Note: the PDK is modified. The flow below ran on ASAP7 with modified .lib files, in which the cells' delays, pin capacitances and power were randomly rescaled. The results are therefore not those of the original ASAP7. The other PDK files (.lef, .gds, wire RC) are unchanged.

<file path="src/rtl/psum_requant_packer.sv">
// psum_requant_packer
// Converts signed partial sums back to int8 activations: round half toward
// +inf, arithmetic right shift, optional ReLU, saturate to int8. Four results
// are packed per output word, lane 0 first. A single global advance signal
// moves the whole two-stage pipe, so downstream backpressure freezes
// everything, including a partially filled word.

module psum_requant_packer #(
  parameter int LANES  = 4,
  parameter int PSUM_W = 24
) (
  input  logic                 clk,
  input  logic                 rst_n,
  input  logic [4:0]           cfg_shift,
  input  logic                 cfg_relu,
  input  logic                 psum_valid,
  output logic                 psum_ready,
  input  logic [PSUM_W-1:0]    psum_data,
  input  logic                 psum_last,
  output logic                 ofmap_valid,
  input  logic                 ofmap_ready,
  output logic [8*LANES-1:0]   ofmap_data,
  output logic [LANES-1:0]     ofmap_keep,
  output logic                 ofmap_last
);

  // One guard bit above the psum keeps the rounding add from overflowing.
  localparam int XW = PSUM_W + 1;
  localparam int CW = $clog2(LANES);

  localparam logic [4:0]           SHIFT_MAX = 5'(PSUM_W - 1);
  localparam logic [CW-1:0]        CNT_LAST  = CW'(LANES - 1);
  localparam logic signed [XW-1:0] SAT_HI    = XW'(127);
  localparam logic signed [XW-1:0] SAT_LO    = XW'(-128);

  // ReLU (optional) followed by clamping to the int8 range.
  function automatic logic [7:0] relu_sat(input logic signed [XW-1:0] r,
                                          input logic relu);
    logic [7:0] b;
    if (relu && (r[XW-1] == 1'b1)) begin
      b = 8'h00;
    end else if (r > SAT_HI) begin
      b = 8'h7F;
    end else if (r < SAT_LO) begin
      b = 8'h80;
    end else begin
      b = r[7:0];
    end
    return b;
  endfunction

  // Registers
  logic                   ready_en_q, ready_en_d;
  logic                   s1_valid_q, s1_valid_d;
  logic signed [XW-1:0]   s1_r_q, s1_r_d;
  logic                   s1_last_q, s1_last_d;
  logic                   s1_relu_q, s1_relu_d;
  logic [CW-1:0]          cnt_q, cnt_d;
  logic [LANES-1:0][7:0]  lane_q, lane_d;
  logic [LANES-1:0]       keep_q, keep_d;
  logic                   ofmap_valid_q, ofmap_valid_d;
  logic [8*LANES-1:0]     ofmap_data_q, ofmap_data_d;
  logic [LANES-1:0]       ofmap_keep_q, ofmap_keep_d;
  logic                   ofmap_last_q, ofmap_last_d;

  // Combinational helpers
  logic                   adv_s;
  logic                   accept_s;
  logic [4:0]             shift_s;
  logic signed [XW-1:0]   rnd_s;
  logic signed [XW-1:0]   x_s;
  logic signed [XW-1:0]   r_s;
  logic [7:0]             byte_s;
  logic [LANES-1:0][7:0]  lane_fill_s;
  logic [LANES-1:0]       keep_fill_s;

  // Global advance and input handshake; ready stays low until the first edge after reset.
  always_comb begin
    adv_s      = (!ofmap_valid_q) | ofmap_ready;
    psum_ready = ready_en_q & adv_s;
    accept_s   = psum_valid & psum_ready;
  end

  // Stage 1: round, then arithmetic shift using the beat's own config.
  always_comb begin
    shift_s = (cfg_shift > SHIFT_MAX) ? SHIFT_MAX : cfg_shift;
    if (shift_s == 5'd0) begin
      rnd_s = '0;
    end else begin
      rnd_s = XW'(1) << (shift_s - 5'd1);
    end
    x_s = $signed({psum_data[PSUM_W-1], psum_data}) + rnd_s;
    r_s = x_s >>> shift_s;

    ready_en_d = 1'b1;
    s1_valid_d = s1_valid_q;
    s1_r_d     = s1_r_q;
    s1_last_d  = s1_last_q;
    s1_relu_d  = s1_relu_q;
    if (adv_s) begin
      s1_valid_d = accept_s;
      if (accept_s) begin
        s1_r_d    = r_s;
        s1_last_d = psum_last;
        s1_relu_d = cfg_relu;
      end else begin
        s1_r_d    = s1_r_q;
      end
    end else begin
      s1_valid_d = s1_valid_q;
    end
  end

  // Stage 2: drop the clamped byte into the next lane and emit a word when full or on last.
  always_comb begin
    byte_s      = relu_sat(s1_r_q, s1_relu_q);
    lane_fill_s = lane_q;
    lane_fill_s[cnt_q] = byte_s;
    keep_fill_s = keep_q | (LANES'(1) << cnt_q);

    cnt_d         = cnt_q;
    lane_d        = lane_q;
    keep_d        = keep_q;
    ofmap_valid_d = ofmap_valid_q;
    ofmap_data_d  = ofmap_data_q;
    ofmap_keep_d  = ofmap_keep_q;
    ofmap_last_d  = ofmap_last_q;
    if (adv_s) begin
      // Any held word retires here; it is replaced only if a new one completes.
      ofmap_valid_d = 1'b0;
      if (s1_valid_q) begin
        if ((cnt_q == CNT_LAST) || s1_last_q) begin
          ofmap_valid_d = 1'b1;
          ofmap_data_d  = lane_fill_s;
          ofmap_keep_d  = keep_fill_s;
          ofmap_last_d  = s1_last_q;
          lane_d        = '0;
          keep_d        = '0;
          cnt_d         = '0;
        end else begin
          lane_d = lane_fill_s;
          keep_d = keep_fill_s;
          cnt_d  = cnt_q + CW'(1);
        end
      end else begin
        cnt_d = cnt_q;
      end
    end else begin
      ofmap_valid_d = ofmap_valid_q;
    end
  end

  // State registers, cleared asynchronously.
  always_ff @(posedge clk or negedge rst_n) begin
    if (!rst_n) begin
      ready_en_q    <= 1'b0;
      s1_valid_q    <= 1'b0;
      s1_r_q        <= '0;
      s1_last_q     <= 1'b0;
      s1_relu_q     <= 1'b0;
      cnt_q         <= '0;
      lane_q        <= '0;
      keep_q        <= '0;
      ofmap_valid_q <= 1'b0;
      ofmap_data_q  <= '0;
      ofmap_keep_q  <= '0;
      ofmap_last_q  <= 1'b0;
    end else begin
      ready_en_q    <= ready_en_d;
      s1_valid_q    <= s1_valid_d;
      s1_r_q        <= s1_r_d;
      s1_last_q     <= s1_last_d;
      s1_relu_q     <= s1_relu_d;
      cnt_q         <= cnt_d;
      lane_q        <= lane_d;
      keep_q        <= keep_d;
      ofmap_valid_q <= ofmap_valid_d;
      ofmap_data_q  <= ofmap_data_d;
      ofmap_keep_q  <= ofmap_keep_d;
      ofmap_last_q  <= ofmap_last_d;
    end
  end

  // Output ports are driven straight from flops.
  always_comb begin
    ofmap_valid = ofmap_valid_q;
    ofmap_data  = ofmap_data_q;
    ofmap_keep  = ofmap_keep_q;
    ofmap_last  = ofmap_last_q;
  end

endmodule

</file>
<file path="config.mk">
export PLATFORM = asap7
export DESIGN_NAME = psum_requant_packer
export DESIGN_NICKNAME = d
export VERILOG_FILES = /design/src/rtl/psum_requant_packer.sv
export SDC_FILE = /design/constraint.sdc
export NUM_CORES = 1
export LEC_CHECK = 0
export ABC_AREA = 1
export BUFFER_PORTS_ARGS = -buffer_cell BUFx2_ASAP7_75t_R
export CORE_UTILIZATION = 45
export CORNER = WC
export DETAILED_ROUTE_END_ITERATION = 8
export GPL_TIMING_DRIVEN = 0
export HOLD_SLACK_MARGIN = 15.0
export SYNTH_ARGS = -nofsm -noshare
export SYNTH_HDL_FRONTEND = slang
export SYNTH_SLANG_ARGS = --single-unit
export WC_NLDM_LIB_FILES = /design/modified/asap7sc7p5t_AO_RVT_SS_nldm_211120.lib /design/modified/asap7sc7p5t_INVBUF_RVT_SS_nldm_220122.lib /design/modified/asap7sc7p5t_OA_RVT_SS_nldm_211120.lib /design/modified/asap7sc7p5t_SIMPLE_RVT_SS_nldm_211120.lib /design/modified/asap7sc7p5t_SEQ_RVT_SS_nldm_220123.lib
</file>
<file path="constraint.sdc">
# times in ps, capacitances in fF
create_clock -name clk -period 1510 [get_ports clk]
set_input_delay 151 -clock clk [delete_from_list [all_inputs] [get_ports clk]]
set_output_delay 151 -clock clk [all_outputs]
set_load 1 [all_outputs]
</file>
<file path="asap7_excerpts/config.mk">
# Excerpt of asap7/config.mk
# A value set with ?= is a default, which the design's own settings replace.
export DONT_USE_CELLS          = *x1p*_ASAP7* *xp*_ASAP7*
export DONT_USE_CELLS          += SDF* ICG*
export PLACE_DENSITY ?= 0.60
export MIN_ROUTING_LAYER       ?= M2
export MIN_CLK_ROUTING_LAYER   ?= M4
export MAX_ROUTING_LAYER       ?= M7
</file>
<file path="asap7_excerpts/tech.lef">
# Excerpt of asap7/lef/asap7_tech_1x_201209.lef
LAYER M2
  TYPE ROUTING ;
  DIRECTION HORIZONTAL ;
  WIDTH 0.018 ;
  PITCH 0.045 0.036 ;
END M2
LAYER M3
  TYPE ROUTING ;
  DIRECTION VERTICAL ;
  PITCH 0.036 ;
  WIDTH 0.018 ;
END M3
LAYER M4
  TYPE ROUTING ;
  DIRECTION HORIZONTAL ;
  PITCH 0.048 ;
  WIDTH 0.024 ;
END M4
LAYER M5
  TYPE ROUTING ;
  DIRECTION VERTICAL ;
  PITCH 0.048 ;
  WIDTH 0.024 ;
END M5
LAYER M6
  TYPE ROUTING ;
  DIRECTION HORIZONTAL ;
  PITCH 0.064 ;
  WIDTH 0.032 ;
END M6
LAYER M7
  TYPE ROUTING ;
  DIRECTION VERTICAL ;
  PITCH 0.064 ;
  WIDTH 0.032 ;
  TYPE ROUTING ;
  DIRECTION VERTICAL ;
END M7
# Excerpt of asap7/lef/asap7sc7p5t_28_R_1x_220121a.lef
SITE asap7sc7p5t
  CLASS CORE ;
  SIZE 0.054 BY 0.270 ;
END asap7sc7p5t
</file>
<file path="asap7_excerpts/setRC.tcl">
# Excerpt of asap7/setRC.tcl
# Resistance in kohm and capacitance in fF, per um of wire. Final timing uses extracted values instead.
set_layer_rc -layer M2 -resistance 4.62311E-02 -capacitance 1.84542E-01
set_layer_rc -layer M3 -resistance 3.63251E-02 -capacitance 1.53955E-01
set_layer_rc -layer M4 -resistance 2.03083E-02 -capacitance 1.89434E-01
set_layer_rc -layer M5 -resistance 1.93005E-02 -capacitance 1.71593E-01
set_layer_rc -layer M6 -resistance 1.18619E-02 -capacitance 1.76146E-01
set_layer_rc -layer M7 -resistance 1.25311E-02 -capacitance 1.47030E-01
set_wire_rc -signal -resistance 3.23151E-02 -capacitance 1.73323E-01
set_wire_rc -clock -resistance 5.13971E-02 -capacitance 1.44549E-01
</file>
<file path="asap7_excerpts/modified/cells.lib">
/* Modified .lib (not the original ASAP7 values) */
/* Excerpt of the modified library that the flow read. Cells: for some kinds of gate, the type with
   the most instances after synthesis of the first run. Some cells of the worst setup path after
   synthesis of the first run are included. Delay tables are given for some arcs of that path, cut
   to the rows and columns near its slews and loads. Where several tables fit an arc's edges, the
   slowest sets its delay; tables that set no delay on this path are left out. The other tables are
   samples, cut to their first index points. Units and nominal conditions, the same in each file,
   are given once. Everything else is left out. */
/* /design/modified/asap7sc7p5t_AO_RVT_SS_nldm_211120.lib (modified) */
library (asap7sc7p5t_AO_RVT_SS_nldm_211120) {
  delay_model : table_lookup;
  capacitive_load_unit (1,ff);
  leakage_power_unit : "1pW";
  time_unit : "1ps";
  voltage_unit : "1V";
  input_threshold_pct_fall : 50;
  input_threshold_pct_rise : 50;
  nom_voltage : 0.63;
  output_threshold_pct_fall : 50;
  output_threshold_pct_rise : 50;
  slew_lower_threshold_pct_fall : 10;
  slew_lower_threshold_pct_rise : 10;
  slew_upper_threshold_pct_fall : 90;
  slew_upper_threshold_pct_rise : 90;
  lu_table_template (delay_template_7x7_x1) {
    variable_1 : input_net_transition;
    variable_2 : total_output_net_capacitance;
  }
  cell (AO21x1_ASAP7_75t_R) {
    area : 0.08748;
    leakage_power () {
      value : 1866.82;
    }
    pin (Y) {
      direction : output;
      function : "(A1 * A2) + (B)";
    }
    pin (A1) {
      direction : input;
      capacitance : 0.689438;
    }
    pin (A2) {
      direction : input;
      capacitance : 0.707858;
    }
    pin (B) {
      direction : input;
      capacitance : 0.709049;
    }
  }
  cell (AOI21x1_ASAP7_75t_R) {
    area : 0.11664;
    pin (Y) {
      direction : output;
      function : "(!A1 * !B) + (!A2 * !B)";
      timing () {
        related_pin : "A2";
        timing_sense : negative_unate;
        timing_type : combinational;
        cell_rise (delay_template_7x7_x1) {
          index_1 ("5, 10, 20, 40");
          index_2 ("1.44, 2.88");
          values ( \
            "18.6677, 27.4528", \
            "20.0422, 28.8574", \
            "22.5061, 31.374", \
            "27.0693, 36.2099" \
          );
        }
      }
    }
    pin (A1) {
      direction : input;
      capacitance : 1.37946;
    }
    pin (A2) {
      direction : input;
      capacitance : 1.18637;
    }
    pin (B) {
      direction : input;
      capacitance : 1.42891;
    }
  }
}
/* /design/modified/asap7sc7p5t_INVBUF_RVT_SS_nldm_220122.lib (modified) */
library (asap7sc7p5t_INVBUF_RVT_SS_nldm_211120) {
  lu_table_template (delay_template_7x7_x1) {
    variable_1 : input_net_transition;
    variable_2 : total_output_net_capacitance;
  }
  cell (BUFx2_ASAP7_75t_R) {
    area : 0.0729;
    leakage_power () {
      value : 3677.51;
    }
    pin (Y) {
      direction : output;
      function : "A";
      timing () {
        related_pin : "A";
        timing_sense : positive_unate;
        timing_type : combinational;
        cell_rise (delay_template_7x7_x1) {
          index_1 ("40, 80");
          index_2 ("2.88, 5.76, 11.52, 23.04");
          values ( \
            "54.1747, 66.66, 90.662, 138.405", \
            "67.5141, 80.1629, 104.334, 151.921" \
          );
        }
      }
    }
    pin (A) {
      direction : input;
      capacitance : 0.55715;
    }
  }
  cell (INVx1_ASAP7_75t_R) {
    area : 0.04374;
    leakage_power () {
      value : 1350.67;
    }
    pin (Y) {
      direction : output;
      function : "!A";
    }
    pin (A) {
      direction : input;
      capacitance : 0.584554;
    }
  }
  cell (INVx2_ASAP7_75t_R) {
    area : 0.05832;
    pin (Y) {
      direction : output;
      function : "!A";
      timing () {
        related_pin : "A";
        timing_sense : negative_unate;
        timing_type : combinational;
        cell_rise (delay_template_7x7_x1) {
          index_1 ("10, 20");
          index_2 ("1.44, 2.88, 5.76");
          values ( \
            "8.09812, 11.6184, 18.4889", \
            "10.6782, 14.3476, 21.2148" \
          );
        }
      }
    }
    pin (A) {
      direction : input;
      capacitance : 1.12045;
    }
  }
}
/* /design/modified/asap7sc7p5t_OA_RVT_SS_nldm_211120.lib (modified) */
library (asap7sc7p5t_OA_RVT_SS_nldm_211120) {
  lu_table_template (delay_template_7x7_x1) {
    variable_1 : input_net_transition;
    variable_2 : total_output_net_capacitance;
  }
  power_lut_template (power_template_7x7_x1) {
    variable_1 : input_transition_time;
    variable_2 : total_output_net_capacitance;
  }
  cell (OAI21x1_ASAP7_75t_R) {
    area : 0.11664;
    leakage_power () {
      value : 3341.12;
    }
    pin (Y) {
      direction : output;
      function : "(!A1 * !A2) + (!B)";
      timing () {
        related_pin : "A2";
        timing_sense : negative_unate;
        timing_type : combinational;
        cell_fall (delay_template_7x7_x1) {
          index_1 ("20, 40, 80, 160");
          index_2 ("0.72, 1.44, 2.88, 5.76, 11.52");
          values ( \
            "11.0412, 13.505, 18.1538, 27.4991, 46.099", \
            "13.9753, 16.8195, 22.0426, 31.4897, 49.9777", \
            "18.2295, 21.9337, 28.2351, 38.9958, 58.0141", \
            "23.8879, 28.9542, 37.3493, 50.8739, 72.8236" \
          );
        }
      }
      internal_power () {
        related_pin : "B";
        when : "(!A1 * A2)";
        rise_power (power_template_7x7_x1) {
          index_1 ("5, 10");
          index_2 ("0.72, 1.44, 2.88");
          values ( \
            "0.203044, 0.205585, 0.207814", \
            "0.199435, 0.20197, 0.205564" \
          );
        }
      }
    }
    pin (A1) {
      direction : input;
      capacitance : 1.43954;
    }
    pin (A2) {
      direction : input;
      capacitance : 1.22411;
    }
    pin (B) {
      direction : input;
      capacitance : 1.63458;
    }
  }
}
/* /design/modified/asap7sc7p5t_SIMPLE_RVT_SS_nldm_211120.lib (modified) */
library (asap7sc7p5t_SIMPLE_RVT_SS_nldm_211120) {
  lu_table_template (delay_template_7x7_x1) {
    variable_1 : input_net_transition;
    variable_2 : total_output_net_capacitance;
  }
  power_lut_template (power_template_7x7_x1) {
    variable_1 : input_transition_time;
    variable_2 : total_output_net_capacitance;
  }
  cell (AND2x2_ASAP7_75t_R) {
    area : 0.08748;
    leakage_power () {
      value : 2800.49;
    }
    pin (Y) {
      direction : output;
      function : "(A * B)";
      internal_power () {
        related_pin : "B";
        rise_power (power_template_7x7_x1) {
          index_1 ("5, 10, 20");
          index_2 ("1.44, 2.88, 5.76");
          values ( \
            "0.112467, 0.117367, 0.12172", \
            "0.111091, 0.115667, 0.120138", \
            "0.108215, 0.112453, 0.116675" \
          );
        }
      }
    }
    pin (A) {
      direction : input;
      capacitance : 0.644394;
    }
    pin (B) {
      direction : input;
      capacitance : 0.706159;
    }
  }
  cell (AND3x2_ASAP7_75t_R) {
    area : 0.10206;
    pin (Y) {
      direction : output;
      function : "(A * B * C)";
      timing () {
        related_pin : "A";
        timing_sense : positive_unate;
        timing_type : combinational;
        cell_fall (delay_template_7x7_x1) {
          index_1 ("20, 40, 80");
          index_2 ("2.88, 5.76");
          values ( \
            "26.8909, 32.9358", \
            "32.2551, 38.3532", \
            "40.0585, 46.3687" \
          );
        }
      }
    }
    pin (A) {
      direction : input;
      capacitance : 0.789218;
    }
    pin (B) {
      direction : input;
      capacitance : 0.733654;
    }
    pin (C) {
      direction : input;
      capacitance : 0.7808;
    }
  }
  cell (FAx1_ASAP7_75t_R) {
    area : 0.20412;
    pin (CON) {
      direction : output;
      function : "(!A * !B) + (!A * !CI) + (!B * !CI)";
      timing () {
        related_pin : "CI";
        timing_sense : negative_unate;
        timing_type : combinational;
        when : "(A * !B)";
        cell_fall (delay_template_7x7_x1) {
          index_1 ("20, 40");
          index_2 ("2.88, 5.76");
          values ( \
            "34.5296, 54.3619", \
            "39.6712, 59.7886" \
          );
        }
      }
    }
    pin (SN) {
      direction : output;
      function : "(A * B * !CI) + (A * !B * CI) + (!A * B * CI) + (!A * !B * !CI)";
    }
    pin (A) {
      direction : input;
      capacitance : 2.10177;
    }
    pin (B) {
      direction : input;
      capacitance : 2.29971;
    }
    pin (CI) {
      direction : input;
      capacitance : 1.74512;
    }
  }
  cell (MAJx2_ASAP7_75t_R) {
    area : 0.13122;
    leakage_power () {
      value : 3632.38;
    }
    pin (Y) {
      direction : output;
      function : "(A * B) + (A * C) + (B * C)";
    }
    pin (A) {
      direction : input;
      capacitance : 0.69485;
    }
    pin (B) {
      direction : input;
      capacitance : 1.30779;
    }
    pin (C) {
      direction : input;
      capacitance : 1.10328;
    }
  }
  cell (NAND2x1_ASAP7_75t_R) {
    area : 0.08748;
    leakage_power () {
      value : 1948.01;
    }
    pin (Y) {
      direction : output;
      function : "(!A) + (!B)";
      timing () {
        related_pin : "B";
        timing_sense : negative_unate;
        timing_type : combinational;
        cell_rise (delay_template_7x7_x1) {
          index_1 ("20, 40, 80");
          index_2 ("0.72, 1.44, 2.88");
          values ( \
            "17.7235, 22.5429, 32.1856", \
            "23.3366, 29.6816, 39.6147", \
            "31.0808, 39.7053, 53.1518" \
          );
        }
      }
    }
    pin (A) {
      direction : input;
      capacitance : 1.17462;
    }
    pin (B) {
      direction : input;
      capacitance : 1.17404;
    }
  }
  cell (NOR2x1_ASAP7_75t_R) {
    area : 0.08748;
    leakage_power () {
      value : 1785.34;
    }
    pin (Y) {
      direction : output;
      function : "(!A * !B)";
      timing () {
        related_pin : "A";
        timing_sense : negative_unate;
        timing_type : combinational;
        cell_fall (delay_template_7x7_x1) {
          index_1 ("40, 80, 160");
          index_2 ("0.72, 1.44, 2.88");
          values ( \
            "22.4758, 26.9277, 34.1622", \
            "30.9532, 36.9367, 46.7365", \
            "43.0525, 51.3083, 65.0922" \
          );
        }
      }
    }
    pin (A) {
      direction : input;
      capacitance : 1.12825;
    }
    pin (B) {
      direction : input;
      capacitance : 1.14678;
    }
  }
  cell (OR2x2_ASAP7_75t_R) {
    area : 0.08748;
    leakage_power () {
      value : 1912.36;
    }
    pin (Y) {
      direction : output;
      function : "(A) + (B)";
    }
    pin (A) {
      direction : input;
      capacitance : 0.487225;
    }
    pin (B) {
      direction : input;
      capacitance : 0.501426;
    }
  }
  cell (OR3x1_ASAP7_75t_R) {
    area : 0.08748;
    pin (Y) {
      direction : output;
      function : "(A) + (B) + (C)";
      timing () {
        related_pin : "C";
        timing_sense : positive_unate;
        timing_type : combinational;
        cell_rise (delay_template_7x7_x1) {
          index_1 ("80, 160, 320");
          index_2 ("1.44, 2.88");
          values ( \
            "48.1721, 58.2802", \
            "60.6696, 70.8226", \
            "77.1805, 87.5543" \
          );
        }
      }
    }
    pin (A) {
      direction : input;
      capacitance : 0.565654;
    }
    pin (B) {
      direction : input;
      capacitance : 0.52623;
    }
    pin (C) {
      direction : input;
      capacitance : 0.526767;
    }
  }
  cell (TIEHIx1_ASAP7_75t_R) {
    area : 0.04374;
    leakage_power () {
      value : 1.28651;
    }
    pin (H) {
      direction : output;
      function : "1";
    }
  }
  cell (XOR2x2_ASAP7_75t_R) {
    area : 0.16038;
    leakage_power () {
      value : 3291.53;
    }
    pin (Y) {
      direction : output;
      function : "(A * !B) + (!A * B)";
      timing () {
        related_pin : "A";
        timing_sense : positive_unate;
        timing_type : combinational;
        when : "!B";
        cell_rise (delay_template_7x7_x1) {
          index_1 ("5, 10");
          index_2 ("1.44, 2.88, 5.76");
          values ( \
            "40.8197, 48.3646, 61.3644", \
            "42.6196, 50.1484, 63.139" \
          );
        }
      }
    }
    pin (A) {
      direction : input;
      capacitance : 1.03365;
    }
    pin (B) {
      direction : input;
      capacitance : 1.09941;
    }
  }
}
/* /design/modified/asap7sc7p5t_SEQ_RVT_SS_nldm_220123.lib (modified) */
library (asap7sc7p5t_SEQ_RVT_SS_nldm_220123) {
  lu_table_template (delay_template_7x7) {
    variable_1 : input_net_transition;
    variable_2 : total_output_net_capacitance;
  }
  power_lut_template (passive_power_template_7x1) {
    variable_1 : input_transition_time;
  }
  cell (DFFASRHQNx1_ASAP7_75t_R) {
    area : 0.37908;
    leakage_power () {
      value : 6487.11;
    }
    pin (QN) {
      direction : output;
      function : "IQN";
      timing () {
        related_pin : "CLK";
        timing_sense : non_unate;
        timing_type : rising_edge;
        cell_rise (delay_template_7x7) {
          index_1 ("5, 10, 20");
          index_2 ("0.72, 1.44");
          values ( \
            "60.3289, 66.8335", \
            "61.8025, 68.3189", \
            "64.7771, 71.2998" \
          );
        }
      }
    }
    pin (CLK) {
      direction : input;
      capacitance : 0.48606;
      internal_power () {
        when : "(!D * !RESETN * !SETN * !QN)";
        rise_power (passive_power_template_7x1) {
          index_1 ("5, 10, 20");
          values ( \
            "0.157078, 0.155915, 0.154072" \
          );
        }
      }
    }
    pin (D) {
      direction : input;
      capacitance : 0.591148;
    }
    pin (RESETN) {
      direction : input;
      capacitance : 0.788508;
    }
    pin (SETN) {
      direction : input;
      capacitance : 1.14958;
    }
    ff (IQN,IQNN) {
      clear : "!SETN";
      clocked_on : "CLK";
      next_state : "!D";
      preset : "!RESETN";
    }
  }
}
</file>
Results with the modified .lib:
# Word level (Yosys, flattened, before mapping)
# Index checks and enable logic that the tools add are counted.
# Widths: inputs -> output; s select.
# classes
reduce_logical,8
n_eq_ne,1
shifts,3
n_bitwise,4
muxes,13
add_sub_neg,3
magnitude_cmp,5
# op_table
operator,n
$bwmux 32,1
$mux 32,1
$mux 8,4
$add 24x25->25,1
$gt 25x8->1 const B,1
$lt 25x8->1 const B,1
$mux 25,1
$shl 1x5->25 const A,1
$sshr 25x5->25,1
$demux 8 s2,1
$gt 5x5->1 const B,1
$logic_not 5->1,1
$mux 5,1
$sub 5x1->5 const B,1
$mux 4,1
$or 4x4->4,1
$reduce_and 2->1,2
$shl 1x2->4 const A,1
$lt 2x3->1 const B,1
$reduce_and 3->1,1
$add 2x1->2 const B,1
$and 1x1->1,2
$eq 2x2->1 const B,1
$ge 2x1->1 const B,1
6 further kinds,8
# word_totals
word_cells,52
reg_bits,105
output_inout_bits,39

# Depth between registers and ports, before layout
# Gate-level depths: netlist of the first run.
# depth
depth_word,7
ltp_mapped,23
mapped_depth_nobuf,22

# Worst setup path after synthesis of the first run
# Ideal clock, no wire load.
# synth_timing
path_kind,in2reg
start,input cfg_shift[4]
end,register s1_r_q[14]
setup_time_ps,25.9
slack_ps,585.1
required_time_ps,1484.1
path_stages,23
arrival_time_ps,899.0
path_cell_list,BUFx3 -> NOR2x1 -> INVx1 -> BUFx2 -> OR3x1 -> FAx1 -> FAx1 -> INVx1 -> MAJx2 -> AOI21x1 -> OAI21x1 -> AND3x2 -> OAI21x1 -> AND3x1 -> BUFx6f -> OAI21x1 -> NAND2x1 -> OAI21x1 -> OAI21x1 -> INVx1 -> OAI21x1 -> OAI21x1 -> INVx2
# synth_between
elab_chain_cells,7
word_cells_on_any_way,8
# synth_lines
element,line_no,rtl
from (decl),14,"input logic [4:0] cfg_shift,"
$gt 5x5->1,86,shift_s = (cfg_shift > SHIFT_MAX) ? SHIFT_MAX : cfg_shift;
$mux 5 (*),86,
$sub 5x1->5,90,rnd_s = XW'(1) << (shift_s - 5'd1);
$shl 1x5->25,90,
$mux 25,87,if (shift_s == 5'd0) begin
$add 24x25->25,92,"x_s = $signed({psum_data[PSUM_W-1], psum_data}) + rnd_s;"
$sshr 25x5->25 (*),93,r_s = x_s >>> shift_s;
to (signal assigned),171,s1_r_q <= s1_r_d;
to (decl),55,"logic signed [XW-1:0] s1_r_q, s1_r_d;"
# Every way passes the cells marked *; elsewhere a longest branch is shown, timed or not.
# A chain may end at the register's enable or synchronous reset.

# Worst setup path in the final report of the first run
# Ends and elaborated chain as after synthesis.

# The excerpt's cells in the synthesized netlist of the first run
# synth_cells_by_type
cell,n,area_um2
INVx1,184,8.048
OAI21x1,133,15.513
DFFASRHQNx1,104,39.424
AND2x2,95,8.311
AO21x1,94,8.223
AOI21x1,62,7.232
NOR2x1,57,4.986
NAND2x1,51,4.461
BUFx2,29,2.114
XOR2x2,6,0.962
INVx2,6,0.350
MAJx2,5,0.656
AND3x2,5,0.510
OR2x2,3,0.262
OR3x1,3,0.262
FAx1,2,0.408
TIEHIx1,1,0.044
types not in the excerpt (27),215,24.115
total,1055,125.884

# Slew, load and delay along the worst setup path after synthesis of the first run
# Ideal clock, no wire load.
# synth_path_start
path_kind,in2reg
port_arrival_ps,151.0
# synth_path_arcs
cell,arc,edges,in_slew_ps,fanout,load_cap_fF,arc_delay_ps,out_arrival_ps
BUFx3,A to Y,rise to rise,0.0,10,8.76,47.6,198.6
NOR2x1,A to Y,rise to fall,61.0,3,1.97,35.4,233.9
INVx1,A to Y,fall to rise,36.1,6,4.74,35.0,269.0
BUFx2,A to Y,rise to rise,54.1,10,10.96,93.1,362.1
OR3x1,C to Y,rise to rise,107.0,1,1.74,54.5,416.6
FAx1,CI to CON,rise to fall,33.4,3,3.60,43.0,459.6
FAx1,CI to CON,fall to rise,66.6,2,1.68,46.1,505.7
INVx1,A to Y,rise to fall,68.1,1,1.10,19.4,525.1
MAJx2,C to Y,fall to fall,20.4,1,1.18,34.9,559.9
AOI21x1,A2 to Y,fall to rise,14.0,3,2.76,29.2,589.1
OAI21x1,A2 to Y,rise to fall,48.3,4,3.70,26.1,615.2
AND3x2,A to Y,fall to fall,33.9,4,4.84,34.8,650.0
OAI21x1,A2 to Y,fall to rise,23.7,3,3.25,26.7,676.6
AND3x1,A to Y,rise to rise,46.1,1,1.23,37.7,714.4
BUFx6f,A to Y,rise to rise,21.9,8,7.98,42.6,757.0
OAI21x1,A2 to Y,rise to fall,32.4,3,3.54,22.7,779.7
NAND2x1,B to Y,fall to rise,35.5,1,1.22,26.3,806.0
OAI21x1,A2 to Y,rise to fall,34.3,1,1.22,15.0,821.0
OAI21x1,A2 to Y,fall to rise,20.5,3,2.46,22.4,843.4
INVx1,A to Y,rise to fall,41.0,1,1.22,16.3,859.7
OAI21x1,A2 to Y,fall to rise,16.7,1,1.22,15.8,875.5
OAI21x1,A2 to Y,rise to fall,36.8,1,1.12,15.0,890.5
INVx2,A to Y,fall to rise,19.7,1,0.59,8.4,899.0
# synth_capture
arrival_time_ps,899.0
required_time_ps,1484.1
slack_ps,585.1

Results with the modified .lib:
==> impl.org, run 1 <==
** Global route
- Maximum number of pins on one net before global-route repair :: 38
- Number of global-route vias before repair :: 8485
- Total global-route track usage :: 9.67%
- The first global-routing pass estimated 4.30 mm of wire.
- Sum of overflow across all layers after global routing :: 0

** Detailed routing
- WL per Instance :: 1.98 um
- Starting DRT DRC Count :: 170
- Routed Antenna Nets :: 0
- Summed over all layers, the routed wires come to 2.70 mm.
- Via density :: 6.67
- For this block, the via count after detailed routing is 9129.
- In the routed design, unresolved DRC markers number 0.
- The first detailed-routing pass took 3 iterations.

** Place
- Dpl ws :: 440 ps
- Once placement completed, the tool counted placed cells totaling 1353.
- Routability-driven placement congestion ratio :: 0.568
- Half-perimeter wire length after detailed placement :: 2.27 mm
- Input and output buffers added on the ports amount to 69.

** STA
- Setup repair after global routing missed its margin :: no
- On the final layout, the worst hold slack is 44.9 ps.
- Derived from the worst setup path, the maximum achievable clock frequency is 1.07 GHz.
- On the final layout, the worst clock skew is 13.5 ps.
- For the pin with the worst max-slew slack, the measured transition is 167 ps.
- Setup violations remaining at the end of the flow were counted as 0.
- Post-route clock period utilization :: 61.7%
- The number of failing hold endpoints at the final stage is 0.
- The number of pins exceeding their max-slew limit in the final report was 0.
- The worst path in the final design needs a cycle of 932 ps, including I/O delays and setup.
- After routing, the total negative slack on setup checks comes to 0 ps.
- Measured against its own limit, the worst slew margin works out to 47.7%.
- Minimum setup slack in the final design :: 578 ps

** Floorplanning
- From bottom edge to top edge, the die measures 18.7 um.
- The die covers 351 um^2.
- Std-Cell Rows :: 61
- Initial core utilization :: 45.8%
- The total area inside the core boundary comes to 275 um^2.
- Die boundary width :: 18.7 um
- Top-level port count :: 74

** Synthesis
- After technology mapping, the gate count stands at 1055.
- For this run, the number of Yosys warnings is 1.
- Counting flops and latches in the post-synthesis netlist gives 104.
- Summing the sequential cell areas from Yosys gives 31.3% of the chip area.
- The synthesized netlist contains 44 unique library cells.
- In this run the cell area of the synthesized design comes to 126 um^2.
- In this run the mean area of a mapped cell was 0.119 um^2.

** Layout
- Antenna diode count :: 0
- Cells with a size suffix above 1 make up 28.0% of the layout.
- Storage element area :: 39.4 um^2
- Number of fillers in the final layout :: 1587
- Post-layout instance count excluding filler cells :: 1368
- Summing all multi-input logic gate instances after layout gives 72.9 um^2.
- The area growth from synthesis to layout is 12.6%.
- For this run, the post-layout net count is 1280.

** Setup path
- The number of buffers and inverters on the critical path is 8.
- Slowest cell delay on critical path :: 108 ps
- Grouping stages by cell kind, the critical path spends the most delay in buffers and inverters.
- At the worst endpoint, the arrival time is 1039 ps.
- Max stage delay cell, worst path :: BUFx2_ASAP7_75t_R
- Walking the worst path, the cells encountered are BUFx2 > BUFx3 > NOR2x1 > INVx1 > BUFx2 > OR3x1 > FAx1 > FAx1 > INVx1 > MAJx2 > AOI21x1 > OAI21x1 > AND3x2 > OAI21x1 > AND3x1 > BUFx6f > OAI21x1 > NAND2x1 > OAI21x1 > OAI21x1 > INVx1 > OAI21x1 > OAI21x1 > INVx2.
- CP startpoint kind :: primary input
- In this run the worst path has a maximum fanout of 10.
- Counting stages on the worst path, the most repeated cell is OAI21x1_ASAP7_75t_R.
- The critical path in this run is classified as primary input to flip-flop.
- Critical path required time :: 1617 ps
- Crit end category :: flip-flop

** Clock network
- Sinks on Clock Net :: 104
- CTS tree :: built
- Root Buffer Master :: BUFx4_ASAP7_75t_R
- Number of buffers created by CTS :: 9
- Setup Buffers After CTS :: 0
- The clock passes through at most 2 buffers.
- Clock-pin slew was measured on the worst setup and hold paths at 59 ps.
- The clock tree synthesis step divided the H-tree into 3 levels.
- Worst skew pair latency :: 135 ps

** Power and ir drop
- In this run the power density over the cells is 1670 nW/um^2.
- VDD sags by at most 1190 uV.
- The analysis attributes to cell leakage a power of 2260 nW.
- The design draws 0.236 mW.

** Job
- Across the run, the number of max-cap violations was 0.

** Run status
- The run finished with clean final reports.

** Min path
- Hold WC Path Type :: primary input to asynchronous set/reset pin
-- kinds of logic after synthesis --
logic type | after synthesis | share of synthesized area, %
other | 1 | 0.0347
XOR/XNOR | 7 | 0.892
AND/OR/NAND/NOR | 286 | 21.1
buffers and inverters | 245 | 10.8
AO/OA/AOI/OAI | 405 | 35.1
flip-flops | 104 | 31.3
adder cells (fa/ha/maj) | 7 | 0.845
-- layer usage --
metal  global-route usage, %  up-vias  routed length [um]
M7                         0        -                   0
M6                         0        0                   0
M5                      1.96        0                  46
M4                      1.29       42                 108
M3                      22.7      272                1520
M2                      20.6     5065                1030
M1                         -     3750                   -
-- cells in the mapped netlist, drive strengths merged --
cell         n  area share [%]
OR4          2            0.16
XOR2         6            0.76
OR2          3            0.21
NAND2       51             3.5
NAND3        1            0.13
OAI22        4            0.46
OA211        6            0.56
AND3        47             3.5
AOI21       62             5.7
INV        193             6.9
NOR2        59             4.2
OAI21      133              12
AO31         1            0.19
AO22        32             3.3
XNOR2        1            0.13
NOR3         5            0.64
TIEHI        1           0.035
MAJ          5            0.52
FA           2            0.32
OA21        71             5.8
OR3          3            0.21
AND2        98             6.9
AO21        94             6.5
BUF         52             3.9
DFFASRHQN  104              31
AND5        10            0.93
OR5          2            0.19
AND4         5            0.42
AO32         2            0.19
-- where the power goes --
group	internal, mW	switching (mW)	leakage (nW)	total [mW]
clock	0.00724	0.0220	42.6	0.0293
combinational	0.0518	0.0795	1840	0.133
sequential	0.0640	0.00954	375	0.0739
-- layout make-up --
| type | count | area share (%) |
|---|---|---|
| Multi-Input combinational cell | 705 | 51.4 |
| Inverter | 193 | 6.11 |
| Tie cell | 105 | 3.24 |
| Buffer | 52 | 3.45 |
| Clock inverter | 3 | 0.185 |
| Clock buffer | 11 | 0.782 |
| Timing Repair Buffer | 73 | 4.50 |
| Sequential cell | 104 | 27.8 |
| Tap cell | 122 | 2.51 |
-- sequential cells by signal, summed over array words and instances, names as in the netlist --
signal	flops
s1_relu_q	1
s1_last_q	1
ofmap_data	32
cnt_q	2
s1_r_q	24
ready_en_q	1
ofmap_valid	1
lane_q	32
keep_q	4
s1_valid_q	1
ofmap_last	1
ofmap_keep	4
-- metrics by stage --
| stage | utilization [%] | cell area, um^2 |
|---|---|---|
| 6_report | 51.6 | 142 |
| 3_3_place_gp | 50.6 | 139 |
| 2_1_floorplan | - | 130 |
| 5_1_grt | 51.6 | 142 |
| 3_5_place_dp | 51.0 | 140 |
| 4_1_cts | 51.6 | 142 |
-- path summary, 6_finish.rpt --
kind                                         from                        end  slack, ps  cells past startpoint
min reg2reg                s1_valid_q$_DFFE_PN0P_     s1_valid_q$_DFFE_PN0P_         69                      1
min                                         rst_n    ofmap_valid$_DFFE_PN0P_         45                      2
max                                  cfg_shift[4]     s1_r_q[14]$_DFFE_PN0P_        578                     24
min in group clk           s1_valid_q$_DFFE_PN0P_     s1_valid_q$_DFFE_PN0P_         69                      1
max reg2reg                s1_r_q[19]$_DFFE_PN0P_  ofmap_data[3]$_DFFE_PN0P_        984                      8
max in group asynchronous                   rst_n     lane_q[20]$_DFFE_PN0P_       1289                      4
-- cells in the final DEF, fill, tap and decap left out, drive strengths merged --
cell type / count
AND2: 98
AND3: 47
AND4: 5
AND5: 10
AO21: 94
AO22: 32
AO31: 1
AO32: 2
AOI21: 62
BUF: 136
DFFASRHQN: 104
FA: 2
INV: 196
MAJ: 5
NAND2: 51
NAND3: 1
NOR2: 59
NOR3: 5
OA21: 71
OA211: 6
OAI21: 133
OAI22: 4
OR2: 3
OR3: 3
OR4: 2
OR5: 2
TIEHI: 105
XNOR2: 1
XOR2: 6
-- worst register-to-register path, stage by stage, from the launching register on --
cell and delay [ps]:
DFFASRHQNx1_ASAP7_75t_R 98, OR4x1_ASAP7_75t_R 69, OR5x1_ASAP7_75t_R 69, OR5x1_ASAP7_75t_R 79
NAND2x1_ASAP7_75t_R 58, OA21x2_ASAP7_75t_R 51, OA21x2_ASAP7_75t_R 33, AND2x2_ASAP7_75t_R 24
AO21x1_ASAP7_75t_R 23
-- timing repair --
action	in CTS	in global routing
hold buffers	1	0
resized for setup	0	0
hold endpoints to repair	7	0
Note: power is estimated with default switching activity, not from simulation.
==> inputs of run 2 (changes only) <==
clock period = 922 ps   (was 1510 ps; I/O delays follow)
Results with the modified .lib:
==> impl.org, run 2 (synthesized netlist as in run 1, its figures left out) <==
** STA
- Max Fclk :: 1.15 GHz
- The number of failing hold endpoints at the final stage is 0.
- The routed design could run at a clock period as short as 873 ps.
- In this run the tightest slew margin relative to its limit is 47.5%.
- The number of pins exceeding their max-slew limit in the final report came to 0.
- Setup repair after global routing left no endpoint under its margin.
- Minimum hold slack :: 28.8 ps
- Setup violation total in the final timing report :: 0
- Slew @ Worst Pin :: 168 ps
- The worst path uses 94.6% of the clock period.
- For the final database, setup skew stands at 12.8 ps.

** Global route
- Sum of overflow across all layers after global routing :: 0
- Global routing used 9.68% of the available tracks.
- Global-route wire length before repair :: 4.30 mm
- Number of global-route vias before repair :: 8507
- Maximum number of pins on one net before global-route repair :: 38

** Detailed routing
- M3 routed WL :: 1.52 mm
- The first routing iteration left 167 violations.
- The routed layout has 9158 vias.
- First-pass iteration count of the detailed router :: 3
- Routed wire length :: 2.71 mm
- WL per Instance :: 1.98 um
- Via density :: 6.67
- The routed design uses 101 um of M4 wire.
- Count of unresolved DRC violations after routing :: 0
- Routed Antenna Nets :: 0
- M2 routed wirelength after detailed routing :: 1.04 mm

** Power and ir drop
- Power spread over the standard cell area amounts to 2720 nW/um^2.
- The analysis attributes to cell leakage a power of 2270 nW.
- The worst-case IR drop observed on VDD is 1930 uV.

** Setup path
- Of all nets on the critical path, the largest fanout is 10.
- Category of the most critical setup path :: primary input to flip-flop
- By instance count, the cell type seen most on the critical path is OAI21x1_ASAP7_75t_R.
- The worst setup path is captured at a flip-flop.
- Traced cell by cell, the critical path runs through BUFx2 > BUFx3 > NOR2x1 > INVx1 > BUFx2 > OR3x1 > FAx1 > FAx1 > INVx1 > MAJx2 > AOI21x1 > OAI21x1 > AND3x2 > OAI21x1 > AND3x1 > BUFx6f > OAI21x1 > NAND2x1 > OAI21x1 > OAI21x1 > INVx1 > OAI21x1 > OAI21x1 > INVx2.
- R2R Setup Slk :: 396 ps
- CP startpoint kind :: primary input
- For this run, the slowest stage of the critical path takes 109 ps.
- Max stage delay cell, worst path :: BUFx2_ASAP7_75t_R
- Critical path required time :: 1029 ps
- Data on the critical path arrives at its endpoint at 980 ps.

** Layout
- Antenna diode count :: 0
- Most common library cell in the layout ignoring fill and taps :: INVx1_ASAP7_75t_R
- Compared with the post-synthesis result, the final layout area differs by 12.8%.
- In the layout the commonest cells are INVx1_ASAP7_75t_R (184), OAI21x1_ASAP7_75t_R (133), TIEHIx1_ASAP7_75t_R (105).
- Area used by multi-input combinational logic :: 72.9 um^2
- Registers take 39.4 um^2.
- Post-route standard cell area excluding fillers :: 142 um^2
- Cells with a size suffix above 1 make up 28.2% of the layout.
- Nets :: 1284
- Number of fillers in the final layout :: 1583

** Place
- Routability-driven placement finished with a final weighted congestion of 0.568.
- Buffers on Ports :: 69
- Summing all placed instances gives a cell area of 140 um^2.
- Half-perimeter wire length after detailed placement :: 2.27 mm

** Floorplanning
- Std-Cell Rows :: 61
- Die boundary width :: 18.7 um
- Initial core utilization :: 45.8%
- Floorplan die area :: 351 um^2
- 74 I/O pins were placed.
- Core outline area :: 275 um^2
- Die height :: 18.7 um

** Clock network
- TritonCTS built the clock tree.
- Clock latency on the worst-skew pair, taken at its later pin, is 134 ps.
- Sinks on Clock Net :: 104
- Root Buffer Master :: BUFx4_ASAP7_75t_R
- Once the clock tree was built, the setup fixing pass inserted 0 buffers.
- Clock tree synthesis inserted a total of 9 buffers.
- Clock-pin slew was measured on the worst setup and hold paths at 60 ps.
- No sink is reached through more buffers than the 2 on the longest clock path.
- In this run the number of H-tree levels came out at 3.

** Min path
- The min-delay analysis places its worst path in the category primary input to asynchronous set/reset pin.

** Job
- Number of maximum-capacitance constraint violations :: 0

** Run status
- Result of the run :: completed
## run 2: what timing repair did
| item | in CTS | in global routing |
|---|---|---|
| hold buffers | 5 | 0 |
| hold endpoints to repair | 44 | 0 |
| resized for setup | 0 | 0 |
## run 2: area by class of cell
class,count,share of cell area (%)
Tie cell,105,3.23
Timing Repair Buffer,77,4.69
Inverter,193,6.10
Clock inverter,3,0.185
Clock buffer,11,0.780
Multi-Input combinational cell,705,51.3
Tap cell,122,2.50
Sequential cell,104,27.8
Buffer,52,3.44
## run 2: critical path, delay by kind of cell
kind | cells | cell delay, ps
buffers and inverters | 8 | 348
AO/OA/AOI/OAI | 8 | 190
AND/OR/NAND/NOR | 5 | 212
adder cells (fa/ha/maj) | 3 | 130
## run 2: per-stage QoR
stage | setup WS [ps] | setup TNS (ps) | std cells | power [mW] | utilization [%]
global placement | -87.3 | -1523 | 1350 | 0.338 | 50.6
finish | 49.5 | 0 | 1372 | 0.386 | 51.7
floorplan | 55.9 | 0 | 1159 | 0.298 | -
CTS | 47.8 | 0 | 1372 | 0.388 | 51.7
detailed placement | -88.8 | -1565 | 1353 | 0.341 | 51.0
global route | 19.4 | 0 | 1372 | 0.404 | 51.7
## run 2: routing by layer
metal	vias up	track usage [%]	share of wire [%]
M3	249	22.7	56
M1	3758	-	-
M4	42	1.28	3.7
M2	5107	20.6	38
M5	2	1.96	1.7
M6	0	0	0
M7	-	0	0
## run 2: power breakdown
group / switching, mW / internal (mW)
combinational: 0.130 / 0.0849
sequential: 0.0156 / 0.105
clock: 0.0359 / 0.0119
total: 0.182 / 0.202
## run 2: final timing paths
check	cells past startpoint	from	end
max in group asynchronous	4	rst_n	lane_q[20]$_DFFE_PN0P_
worst min register to register	1	s1_valid_q$_DFFE_PN0P_	s1_valid_q$_DFFE_PN0P_
worst min-delay path	3	rst_n	lane_q[30]$_DFFE_PN0P_
min in group clk	4	psum_valid	s1_r_q[4]$_DFFE_PN0P_
worst max-delay path	24	cfg_shift[4]	s1_r_q[14]$_DFFE_PN0P_
worst max register to register	8	s1_r_q[19]$_DFFE_PN0P_	ofmap_data[21]$_DFFE_PN0P_
==> inputs of run 3 (changes only) <==
clock period = 1095 ps   (was 922 ps; I/O delays follow)
Results with the modified .lib:
==> impl.org, run 3 (synthesized netlist as in run 1, its figures left out) <==
** Setup path
- In this run the worst path has a maximum fanout of 10.
- Data on the critical path arrives at its endpoint at 998 ps.
- The worst setup path is captured at a flip-flop.
- Category of the most critical setup path :: primary input to flip-flop
- CP startpoint kind :: primary input
- Critical path required time :: 1202 ps

** Layout
- Post-synthesis to final-layout area growth :: 12.6%
- Most common library cell in the layout ignoring fill and taps :: INVx1_ASAP7_75t_R
- Commonest non-fill, non-tap cells in the layout :: INVx1_ASAP7_75t_R (184), OAI21x1_ASAP7_75t_R (133), TIEHIx1_ASAP7_75t_R (105)
- With fillers left out, the area of the finished cells amounts to 142 um^2.
- Final design utilization :: 51.6%
- 0 antenna diodes ended up in the layout.
- Once layout is complete, the cells apart from fillers number 1369.
- The post-route netlist has 28.1% of its cells at a drive strength greater than 1.
- After the last flow step, the layout net total stands at 1281.

** Global route
- Entering global routing, the biggest net connects 38 pins.
- For this run, the total global-route usage over all layers was measured as 9.67%.
- Number of global-route vias before repair :: 8487
- Sum of overflow across all layers after global routing :: 0
- The first global-routing pass estimated 4.30 mm of wire.

** Detailed routing
- For this run, design rule violations remaining after detail routing come to 0.
- Starting DRT DRC Count :: 166
- For this block, the routed nets add up to 2.71 mm of wire.
- WL per Instance :: 1.98 um
- Via density :: 6.69
- The detail route stage leaves a number of antenna-violating nets equal to 0.
- For this block, the via count after detailed routing is 9160.
- First-pass iteration count of the detailed router :: 3

** Clock network
- Number of buffers created by CTS :: 9
- Clock-pin slew was measured on the worst setup and hold paths at 60 ps.
- TritonCTS built the clock tree.
- Root Buffer Master :: BUFx4_ASAP7_75t_R
- The clock net in this run drives a total of 104 sinks.
- Post-cts resize count :: 0
- H-tree levels :: 3
- The clock passes through at most 2 buffers.
- Clock latency on the worst-skew pair, taken at its later pin, is 134 ps.

** Run status
- The flow ran to the end, and the final reports show no timing, DRC or antenna violations.

** Power and ir drop
- Power spread over the standard cell area amounts to 2290 nW/um^2.
- VDD sags by at most 1620 uV.
- For this design the static power due to leakage is 2260 nW.

** Floorplanning
- Die boundary width :: 18.7 um
- Floorplan die area :: 351 um^2
- Core outline area :: 275 um^2
- Top-level port count :: 74
- The initial utilization of the core area, before any placement, comes to 45.8%.
- Die height :: 18.7 um
- The floorplan has 61 rows.

** STA
- In this run the tightest slew margin relative to its limit is 47.6%.
- Minimum hold slack :: 32.4 ps
- Setup total negative slack :: 0 ps
- Setup violations remaining at the end of the flow were counted as 0.
- Max Fclk :: 1.12 GHz
- Slew @ Worst Pin :: 168 ps
- Setup repair after global routing missed its margin :: no
- Max Transition Viols Final :: 0
- Setup clock skew after layout :: 12.6 ps
- The number of failing hold endpoints at the final stage came to 0.
- Post-layout min period :: 891 ps
- Post-route clock period utilization :: 81.4%

** Job
- Number of maximum-capacitance constraint violations :: 0

** Min path
- Hold WC Path Type :: primary input to flip-flop

** Place
- Summed over all nets, the half-perimeter wirelength after detailed placement is 2.27 mm.
- DP Area :: 140 um^2
- The number of placed instances, taps included, is 1353.
- The congestion estimate from routability-driven global placement came to 0.568.
- Input and output buffers added on the ports amount to 69.
-- run 3: cell count changes in the layout (fill, tap and decap cells not counted), sizes merged --
cell	change
BUF	-3
-- run 3: final timing paths --
check / to / from / depth (start not counted) / slack, ps
setup / recovery: s1_r_q[14]$_DFFE_PN0P_ / cfg_shift[4] / 24 / 204
hold reg to reg: s1_valid_q$_DFFE_PN0P_ / s1_valid_q$_DFFE_PN0P_ / 1 / 69
min in group asynchronous: ofmap_valid$_DFFE_PN0P_ / rst_n / 3 / 45
hold / removal: ofmap_valid$_DFFE_PN0P_ / ofmap_ready / 3 / 32
setup reg to reg: ofmap_data[21]$_DFFE_PN0P_ / s1_r_q[19]$_DFFE_PN0P_ / 8 / 569
max in group asynchronous: lane_q[20]$_DFFE_PN0P_ / rst_n / 4 / 933
-- run 3: cell type report --
type                    instances  area, um^2
fillers                      1585         133
inverters                     193        8.66
well taps                     122        3.56
tie cells                     105        4.59
flip-flops and latches        104        39.4
clock buffers                  11        1.11
plain buffers                  52        4.88
clock inverters                 3       0.262
multi-input cells             705        72.9
repair buffers                 74        6.44
-- run 3: layer usage --
layer	global-route usage, %	vias to the layer above	wire [um]
M7	0	-	0
M6	0	0	0
M5	1.96	2	46
M4	1.29	44	108
M3	22.7	268	1520
M2	20.6	5094	1030
M1	-	3752	-
-- run 3: worst max-delay path: stages --
cell,delay [ps]
BUFx2_ASAP7_75t_R,35
BUFx3_ASAP7_75t_R,67
NOR2x1_ASAP7_75t_R,47
INVx1_ASAP7_75t_R,47
BUFx2_ASAP7_75t_R,108
OR3x1_ASAP7_75t_R,61
FAx1_ASAP7_75t_R,46
FAx1_ASAP7_75t_R,49
INVx1_ASAP7_75t_R,20
MAJx2_ASAP7_75t_R,35
AOI21x1_ASAP7_75t_R,32
OAI21x1_ASAP7_75t_R,28
AND3x2_ASAP7_75t_R,38
OAI21x1_ASAP7_75t_R,30
AND3x1_ASAP7_75t_R,39
BUFx6f_ASAP7_75t_R,44
OAI21x1_ASAP7_75t_R,25
NAND2x1_ASAP7_75t_R,28
OAI21x1_ASAP7_75t_R,16
OAI21x1_ASAP7_75t_R,28
INVx1_ASAP7_75t_R,18
OAI21x1_ASAP7_75t_R,17
OAI21x1_ASAP7_75t_R,15
INVx2_ASAP7_75t_R,9
-- run 3: power by group --
part,switching (mW),leakage (nW),internal [mW]
Clock,0.0303,42.6,0.00998
Sequential,0.0132,375,0.0883
Combinational,0.110,1840,0.0714
Total,0.153,2260,0.170
-- run 3: what timing repair did --
item	4_1_cts	5_1_grt
hold buffers	2	0
hold endpoints to repair	7	0
setup buffers	0	0
-- run 3: stage by stage --
stage / setup WS [ps] / total power [mW]
after floorplan: 212 / 0.251
after global placement: 68.4 / 0.285
after detailed placement: 66.9 / 0.287
after CTS: 204 / 0.327
after global routing: 175 / 0.340
final: 204 / 0.325
